--- src/rtl/line_buffer_scheduler_if.sv ---
// Handshake bundle between the line writer/reader and the ping-pong scheduler.
// The scheduler takes the slave side; the writer/reader logic takes the master side.
interface line_buffer_scheduler_if #(
  parameter int LINE_W = 11
);
  logic              i_wr_line_done;
  logic              i_rd_line_start;
  logic              i_rd_line_done;
  logic              i_frame_sync;
  logic              o_wr_ready;
  logic              o_wr_sel;
  logic              o_rd_valid;
  logic              o_rd_sel;
  logic [LINE_W-1:0] o_wr_line;
  logic [LINE_W-1:0] o_rd_line;
  logic              o_frame_done;
  logic              o_overflow;
  logic              o_underrun;
  logic [7:0]        o_drop_count;

  modport master (
    output i_wr_line_done, i_rd_line_start, i_rd_line_done, i_frame_sync,
    input  o_wr_ready, o_wr_sel, o_rd_valid, o_rd_sel, o_wr_line, o_rd_line,
           o_frame_done, o_overflow, o_underrun, o_drop_count
  );

  modport slave (
    input  i_wr_line_done, i_rd_line_start, i_rd_line_done, i_frame_sync,
    output o_wr_ready, o_wr_sel, o_rd_valid, o_rd_sel, o_wr_line, o_rd_line,
           o_frame_done, o_overflow, o_underrun, o_drop_count
  );
endinterface

--- src/rtl/line_buffer_scheduler.sv ---
// Ping-pong scheduler for two line buffers shared by one writer and one reader.
// Per-buffer state table:
//   state    | meaning
//   EMPTY    | free, not yet handed to the writer
//   FILLING  | owned by the writer
//   FULL     | complete line waiting for the reader
//   DRAINING | claimed by the reader
module line_buffer_scheduler #(
  parameter int LINES  = 1024,
  parameter int LINE_W = 11
) (
  input logic                     i_clk,
  input logic                     i_rst,
  line_buffer_scheduler_if.slave  bus
);

  typedef enum logic [1:0] {
    EMPTY    = 2'b00,
    FILLING  = 2'b01,
    FULL     = 2'b10,
    DRAINING = 2'b11
  } buf_state_e;

  localparam logic [LINE_W-1:0] LAST_LINE = LINE_W'(LINES - 1);

  buf_state_e        buf_q [2];
  buf_state_e        buf_d [2];
  logic              wr_sel_q, wr_sel_d;
  logic              wr_ready_q, wr_ready_d;
  logic              rd_valid_q, rd_valid_d;
  logic              rd_ptr_q, rd_ptr_d;
  logic [LINE_W-1:0] wr_line_q, wr_line_d;
  logic [LINE_W-1:0] rd_line_q, rd_line_d;
  logic              frame_done_q, frame_done_d;
  logic              overflow_q, overflow_d;
  logic              underrun_q, underrun_d;
  logic [7:0]        drop_q, drop_d;

  logic              draining;
  logic              drain_idx;
  logic              any_full;
  logic              freed;
  logic              other_sel;

  always_comb begin
    buf_d[0]     = buf_q[0];
    buf_d[1]     = buf_q[1];
    wr_sel_d     = wr_sel_q;
    wr_ready_d   = wr_ready_q;
    rd_ptr_d     = rd_ptr_q;
    wr_line_d    = wr_line_q;
    rd_line_d    = rd_line_q;
    frame_done_d = 1'b0;
    overflow_d   = overflow_q;
    underrun_d   = underrun_q;
    drop_d       = drop_q;
    rd_valid_d   = 1'b0;

    draining  = (buf_q[0] == DRAINING) || (buf_q[1] == DRAINING);
    drain_idx = (buf_q[1] == DRAINING);
    any_full  = (buf_q[0] == FULL) || (buf_q[1] == FULL);
    freed     = bus.i_rd_line_done && draining;
    other_sel = ~wr_sel_q;

    if (bus.i_frame_sync) begin
      // Flush the frame but keep the sticky error history.
      buf_d[0]   = FILLING;
      buf_d[1]   = EMPTY;
      wr_sel_d   = 1'b0;
      wr_ready_d = 1'b1;
      rd_ptr_d   = 1'b0;
      wr_line_d  = '0;
      rd_line_d  = '0;
    end else begin
      if (bus.i_rd_line_start && !draining) begin
        if (rd_valid_q) begin
          buf_d[rd_ptr_q] = DRAINING;
          rd_ptr_d        = ~rd_ptr_q;
        end else if (!any_full) begin
          underrun_d = 1'b1;
        end
      end

      if (freed) begin
        buf_d[drain_idx] = EMPTY;
        if (rd_line_q == LAST_LINE) begin
          rd_line_d    = '0;
          frame_done_d = 1'b1;
        end else begin
          rd_line_d = rd_line_q + LINE_W'(1);
        end
      end

      if (bus.i_wr_line_done) begin
        if (wr_ready_q) begin
          buf_d[wr_sel_q] = FULL;
          wr_line_d = (wr_line_q == LAST_LINE) ? '0 : wr_line_q + LINE_W'(1);
          if (buf_q[other_sel] == EMPTY || (freed && drain_idx == other_sel)) begin
            buf_d[other_sel] = FILLING;
            wr_sel_d         = other_sel;
          end else begin
            wr_ready_d = 1'b0;
          end
        end else begin
          overflow_d = 1'b1;
          drop_d     = (drop_q == 8'hFF) ? drop_q : drop_q + 8'd1;
        end
      end

      // A stalled writer gets the buffer the reader just released.
      if (!wr_ready_q && freed) begin
        buf_d[drain_idx] = FILLING;
        wr_ready_d       = 1'b1;
        wr_sel_d         = drain_idx;
      end
    end

    rd_valid_d = ((buf_d[0] == FULL) || (buf_d[1] == FULL)) &&
                 !((buf_d[0] == DRAINING) || (buf_d[1] == DRAINING));
  end

  always_ff @(posedge i_clk) begin
    if (i_rst) begin
      buf_q[0]     <= FILLING;
      buf_q[1]     <= EMPTY;
      wr_sel_q     <= 1'b0;
      wr_ready_q   <= 1'b1;
      rd_valid_q   <= 1'b0;
      rd_ptr_q     <= 1'b0;
      wr_line_q    <= '0;
      rd_line_q    <= '0;
      frame_done_q <= 1'b0;
      overflow_q   <= 1'b0;
      underrun_q   <= 1'b0;
      drop_q       <= '0;
    end else begin
      buf_q[0]     <= buf_d[0];
      buf_q[1]     <= buf_d[1];
      wr_sel_q     <= wr_sel_d;
      wr_ready_q   <= wr_ready_d;
      rd_valid_q   <= rd_valid_d;
      rd_ptr_q     <= rd_ptr_d;
      wr_line_q    <= wr_line_d;
      rd_line_q    <= rd_line_d;
      frame_done_q <= frame_done_d;
      overflow_q   <= overflow_d;
      underrun_q   <= underrun_d;
      drop_q       <= drop_d;
    end
  end

  assign bus.o_wr_ready   = wr_ready_q;
  assign bus.o_wr_sel     = wr_sel_q;
  assign bus.o_rd_valid   = rd_valid_q;
  assign bus.o_rd_sel     = rd_ptr_q;
  assign bus.o_wr_line    = wr_line_q;
  assign bus.o_rd_line    = rd_line_q;
  assign bus.o_frame_done = frame_done_q;
  assign bus.o_overflow   = overflow_q;
  assign bus.o_underrun   = underrun_q;
  assign bus.o_drop_count = drop_q;

endmodule

--- src/flat_wrapper.sv ---
// flat-port wrapper written by rule: the top's interface ports become plain ports
module line_buffer_scheduler_flat 
#(
  parameter int LINES  = 1024,
  parameter int LINE_W = 11
)
  (i_clk, i_rst, bus_i_wr_line_done, bus_i_rd_line_start, bus_i_rd_line_done, bus_i_frame_sync, bus_o_wr_ready, bus_o_wr_sel, bus_o_rd_valid, bus_o_rd_sel, bus_o_wr_line, bus_o_rd_line, bus_o_frame_done, bus_o_overflow, bus_o_underrun, bus_o_drop_count);
  line_buffer_scheduler_if #(.LINE_W(LINE_W)) bus_i ();
  input logic i_clk;
  input logic i_rst;
  input wire logic [$bits(bus_i.i_wr_line_done)-1:0] bus_i_wr_line_done;
  input wire logic [$bits(bus_i.i_rd_line_start)-1:0] bus_i_rd_line_start;
  input wire logic [$bits(bus_i.i_rd_line_done)-1:0] bus_i_rd_line_done;
  input wire logic [$bits(bus_i.i_frame_sync)-1:0] bus_i_frame_sync;
  output wire logic [$bits(bus_i.o_wr_ready)-1:0] bus_o_wr_ready;
  output wire logic [$bits(bus_i.o_wr_sel)-1:0] bus_o_wr_sel;
  output wire logic [$bits(bus_i.o_rd_valid)-1:0] bus_o_rd_valid;
  output wire logic [$bits(bus_i.o_rd_sel)-1:0] bus_o_rd_sel;
  output wire logic [$bits(bus_i.o_wr_line)-1:0] bus_o_wr_line;
  output wire logic [$bits(bus_i.o_rd_line)-1:0] bus_o_rd_line;
  output wire logic [$bits(bus_i.o_frame_done)-1:0] bus_o_frame_done;
  output wire logic [$bits(bus_i.o_overflow)-1:0] bus_o_overflow;
  output wire logic [$bits(bus_i.o_underrun)-1:0] bus_o_underrun;
  output wire logic [$bits(bus_i.o_drop_count)-1:0] bus_o_drop_count;
  assign bus_i.i_wr_line_done = bus_i_wr_line_done;
  assign bus_i.i_rd_line_start = bus_i_rd_line_start;
  assign bus_i.i_rd_line_done = bus_i_rd_line_done;
  assign bus_i.i_frame_sync = bus_i_frame_sync;
  assign bus_o_wr_ready = bus_i.o_wr_ready;
  assign bus_o_wr_sel = bus_i.o_wr_sel;
  assign bus_o_rd_valid = bus_i.o_rd_valid;
  assign bus_o_rd_sel = bus_i.o_rd_sel;
  assign bus_o_wr_line = bus_i.o_wr_line;
  assign bus_o_rd_line = bus_i.o_rd_line;
  assign bus_o_frame_done = bus_i.o_frame_done;
  assign bus_o_overflow = bus_i.o_overflow;
  assign bus_o_underrun = bus_i.o_underrun;
  assign bus_o_drop_count = bus_i.o_drop_count;
  line_buffer_scheduler #(.LINES(LINES), .LINE_W(LINE_W)) u_core (.i_clk(i_clk), .i_rst(i_rst), .bus(bus_i));
endmodule
--- config.mk ---
export PLATFORM = ihp-sg13g2
export DESIGN_NAME = line_buffer_scheduler_flat
export DESIGN_NICKNAME = d
export VERILOG_FILES = /design/src/rtl/line_buffer_scheduler_if.sv /design/src/rtl/line_buffer_scheduler.sv /design/src/flat_wrapper.sv
export SDC_FILE = /design/constraint.sdc
export NUM_CORES = 1
export LEC_CHECK = 0
export BUFFER_PORTS_ARGS = -buffer_cell sg13g2_buf_2
export CAP_MARGIN = 25
export CORE_MARGIN = 20
export CORE_UTILIZATION = 45
export DETAILED_ROUTE_END_ITERATION = 7
export GPL_TIMING_DRIVEN = 1
export PLACE_DENSITY = 0.65
export SLEW_MARGIN = 25
export SYNTH_ARGS = -nofsm -noshare
export SYNTH_HDL_FRONTEND = slang
export SYNTH_SLANG_ARGS = --single-unit
--- constraint.sdc ---
create_clock -name i_clk -period 3.43 [get_ports i_clk]
set_input_delay 0.686 -clock i_clk [delete_from_list [all_inputs] [get_ports i_clk]]
set_output_delay 0.686 -clock i_clk [all_outputs]
set_load 0.03 [all_outputs]
[Yosys cells after proc, flatten, opt, wreduce, memory -nomap -nowiden]
Memory sizes are Yosys's and may differ from the RTL's.
Index checks and enable logic that the tools add are counted.
Storage, ports and cells
  flip-flop bits (word level): 37
  bits in writable memories: 4
  bits of input ports: 6
  output and inout bits: 37
  logic and storage cells: 123
  memories kept: 1
Memories
  u_core.buf_q: words 2, bits a word 2, read ports 3, clocked after memory_dff 0, write ports 2, line line_buffer_scheduler.sv:26  | buf_state_e buf_q [2];
Operators by class
  add/sub/neg operators: 3
  magnitude comparators: 8
  equality and inequality tests: 12
  multiplexer cells: 33
  bitwise operators: 26
  reduce and logical (&&, ||, !) cells: 30
Operator list (count)
  $mux W4: 11
  $add A11 B1 Y11 const B: 2
  $eq A11 B10 Y1 const B: 2
  $mux W11: 2
  $eq A2 B2 Y1 const B: 8
  $mux W2: 6
  $mux W1: 10
  $logic_and A1 B1 Y1: 9
  $add A8 B1 Y8 const B: 1
  $demux W2 S1: 4
  $eq A8 B8 Y1 const B: 1
  $ge A2 B2 Y1 const B: 4
  $lt A2 B1 Y1 const B: 4
  $not A1 Y1: 8
  $not A1 Y2: 4
  $reduce_and A4 Y1: 2
  $and A2 B2 Y2: 3
  $not A2 Y2: 3
  $or A2 B2 Y2: 3
  $reduce_and A3 Y1: 2
  $reduce_bool A2 Y1: 3
  $reduce_or A3 Y1: 2
  $logic_or A1 B1 Y1: 5
  $and A4 B4 Y4: 1
  8 further kinds: 12

[Longest topological paths before layout]
  depth in word-level cells: 25
  mapped depth: 7
  depth with buffers taken out: 6

[Worst setup path before layout]
OpenSTA, ideal clock, no wires.
  path kind: input port to flip-flop
  start point: in bus_i_wr_line_done
  end point: reg u_core.wr_line_q[9], in the netlist u_core.bus.o_wr_line[9]
  setup time: 0.124 ns
  data arrival time: 1.459 ns
  data required time: 3.306 ns
  path slack: 1.847 ns
  stages: 6
  path buffers: 0
  cells stage by stage: nand2_2 > nor3_1 > and3_1 > and4_1 > xnor2_1 > nor2_1
Between the ends
  word-level cells in the longest chain between the ends: 1
Ends and longest elaborated chain
  start: declaration: line flat_wrapper.sv:11  | input wire logic [$bits(bus_i.i_wr_line_done)-1:0] bus_i_wr_line_done;
  $reduce_and A2 Y1 (no source line)
  end signal: assignment: line line_buffer_scheduler.sv:143  | wr_line_q <= wr_line_d;
  end: declaration: line line_buffer_scheduler.sv:32  | logic [LINE_W-1:0] wr_line_q, wr_line_d;
Every way passes these cells.
A chain may end at the register's enable or synchronous reset.

[Worst setup path after layout]
Same ends and word-level chain as after synthesis.

==> results.md <==
* Via density at 5.11
* Layout area overhead at 19.8%
* RePlAce Congestion at 0.492
* Final hold slack at 0.268 ns
* Tapcell Cnt at 0
* Crit path launch type: primary input
* Largest family of logic cells by synthesized area: simple AND/OR/NAND/NOR gates
* H-Tree Depth at 3
* Width of the chip at 132 um
* Fin. Hold Viols at 0
* Grt ovf at 0
* Final setup viols at 0
* Register area share after synthesis at 52.6%
* Drt drc at 0
* Post-synthesis simple-gate area fraction at 25.1%
* Initial antenna violation count at 0
* Total power at 0.914 mW
* Synth warnings at 1
* Routed len/inst at 20.1 um
* Synthesis-stage register bit count at 41
* Setup Fix Bufs, Post-CTS at 0
* Core area at 7970 um2
* Commonest non-fill, non-tap cell in the layout: buf_2
* Max cap viols at 0
* Clk buf depth at 2
* Syn_area_per_cell at 17.1 um2
* Post-DP HPWL at 4940 um
* CTS buffer count at 9
* Latest clock arrival within the worst-skew pair at 0.23 ns
* FF+latch area at 2010 um2
* Vias in the first global route at 1,618
* Top Ports at 43
* Gr usage total at 5.27%
* TNS Setup at 0 ns
* Maximum vdd ir drop at 1.41 mV
* Mapped Cells at 223
* Most frequent cells in the layout: 42 x buf_2, 41 x dfrbpq_1, 41 x tiehi, 40 x nor2_1, 19 x inv_1
* Filler Cell Count at 451
* Fin nets at 321
* Clock root cell: buf_4
* Compound-gate portion of the synthesized area at 7.08%
* Crit path required time at 3.54 ns
* Die height at 132 um
* Leak at 226 nW
* WS Path Type: in2reg
* Largest net degree at the start of global routing at 9
* Crit share post-route at 45.0%
* Area contributors post-synth: dfrbpq_1 53%, nor2_1 7.6%, xor2_1 4.9%
* Hold Path Class: reg2reg
* CP max FO at 7
* Yosys top cell area share at 52.6%
* Post-CTS Resized at 0
* Port buffer count at 42
* Fin crit period at 1.54 ns
* N_diodes at 0
* RSZ-0062 raised after global routing: false
* Area leader, netlist: dfrbpq_1
* Max Clock Freq at 0.647 GHz
* Die footprint at 17,400 um2
* Synthesized area at 3820 um2
* Pre-antenna DRT Iters at 4
* First-pass GRT wire length at 9930 um
* Worst EP arrival at 1.66 ns
* Multi-input logic area at 1610 um2
* Status: complete, no violations
* Pwr/cell area at 200 nW/um2
* Hold_buf cts at 0
* Post-route ant nets at 0
* Slew Limit Fails at 0
* Via count at 1,634
* Post-synthesis mux area share at 0.476%
* Clk pin slew, worst setup/hold paths at 0.05 ns
* DRT iter0 DRCs at 46
* Share of cells above drive strength 1 at 17.2%
* Max-fanout violation count at 0
* Initial core utilization at 47.9%
* Row Count at 23
* Worst slew pin tran at 0.334 ns
* Final wirelength at 6430 um
* Clock Skew at 0.00681 ns
* Rel. slew slack at 86.7%
* CTS tree: built
* Synth cell types at 30
* Post-synthesis xor/xnor area fraction at 9.51%
* Critical Path Sink Type: register
* Clock sinks at 41
power breakdown:
group | switching, mW | total, mW | internal (mW)
sequential | 0.00482 | 0.655 | 0.650
combinational | 0.0298 | 0.0440 | 0.0142
clock | 0.113 | 0.216 | 0.103
total | 0.147 | 0.914 | 0.766
state kept, by name, summed over array words and instances (netlist names):
name / count
u_core.bus.o_rd_line: 11
u_core.bus.o_overflow: 1
u_core.bus.o_rd_sel: 1
u_core.bus.o_wr_sel: 1
u_core.bus.o_frame_done: 1
u_core.bus.o_drop_count: 8
u_core.bus.o_underrun: 1
u_core.bus.o_wr_line: 11
u_core.bus.o_rd_valid: 1
u_core.buf_q: 4
u_core.bus.o_wr_ready: 1
logic make-up after synthesis:
group                     count (synthesis)
buffers and inverters                    19
muxes                                     1
DFF                                      41
other                                     1
xor gates and xnor gates                 25
AOI/OAI and AO/OA                        27
and+or+nand+nor                         109
path summary, 6_finish.rpt:
path | startpoint | to | slack (ns) | depth (start not counted)
worst max-delay path | bus_i_wr_line_done | u_core.bus.o_wr_line[9]$_SDFFE_PP0P_ | 1.89 | 7
worst min register to register | u_core.bus.o_rd_line[10]$_SDFFE_PP0P_ | u_core.bus.o_frame_done$_SDFF_PP0_ | 0.27 | 1
worst min-delay path | u_core.bus.o_rd_line[10]$_SDFFE_PP0P_ | u_core.bus.o_frame_done$_SDFF_PP0_ | 0.27 | 1
worst max register to register | u_core.buf_q[1][1]$_SDFF_PP0_ | u_core.bus.o_rd_valid$_SDFF_PP0_ | 2.05 | 7
worst max-delay path, cell delays in order:
cell and delay (ns):
buf_2 0.09, nand2_2 0.11, nor3_1 0.22, and3_1 0.22, and4_1 0.20, xnor2_1 0.09, nor2_1 0.04
layout make-up:
class / count / share of cell area (%)
repair buffers: 48 / 9.29
tie cells: 41 / 6.51
flip-flops and latches: 41 / 43.9
clock inverters: 7 / 0.833
inverters: 12 / 1.43
multi-input cells: 162 / 35.2
clock buffers: 9 / 2.86
cells in the mapped netlist (all sizes together):
library cell   n
a221oi         3
or3            1
or2            3
nand2b         6
nor4           2
nand4          5
or4            2
a22oi          3
and3           3
xor2          13
o21ai         10
mux2           1
nor2          40
nor3           8
xnor2         12
dfrbpq        41
nand3b         1
and2           4
inv           12
a21o           1
tiehi          1
nand3         12
nand2         19
buf            7
a21oi         10
and4           3
per-layer routing:
| layer | wire [um] | vias to the layer above | GRT usage [%] | part of all wire (%) |
|---|---|---|---|---|
| Metal5 | 0 | - | 0 | 0 |
| Metal4 | 138 | 0 | 0 | 2.1 |
| Metal3 | 2880 | 32 | 8.34 | 45 |
| Metal2 | 3410 | 673 | 13.4 | 53 |
| Metal1 | - | 929 | - | - |
per-stage QoR:
step           setup slack, ns  cells  instance area [um2]  util [%]
3_3_place_gp              1.66    304                 4400      55.2
3_5_place_dp              1.65    304                 4400      55.2
6_report                  1.89    320                 4570      57.4
5_1_grt                   1.82    320                 4570      57.4
2_1_floorplan             1.85    263                 4110         -
4_1_cts                   1.89    320                 4570      57.4
No activity file was read; power rests on OpenSTA's default activity.
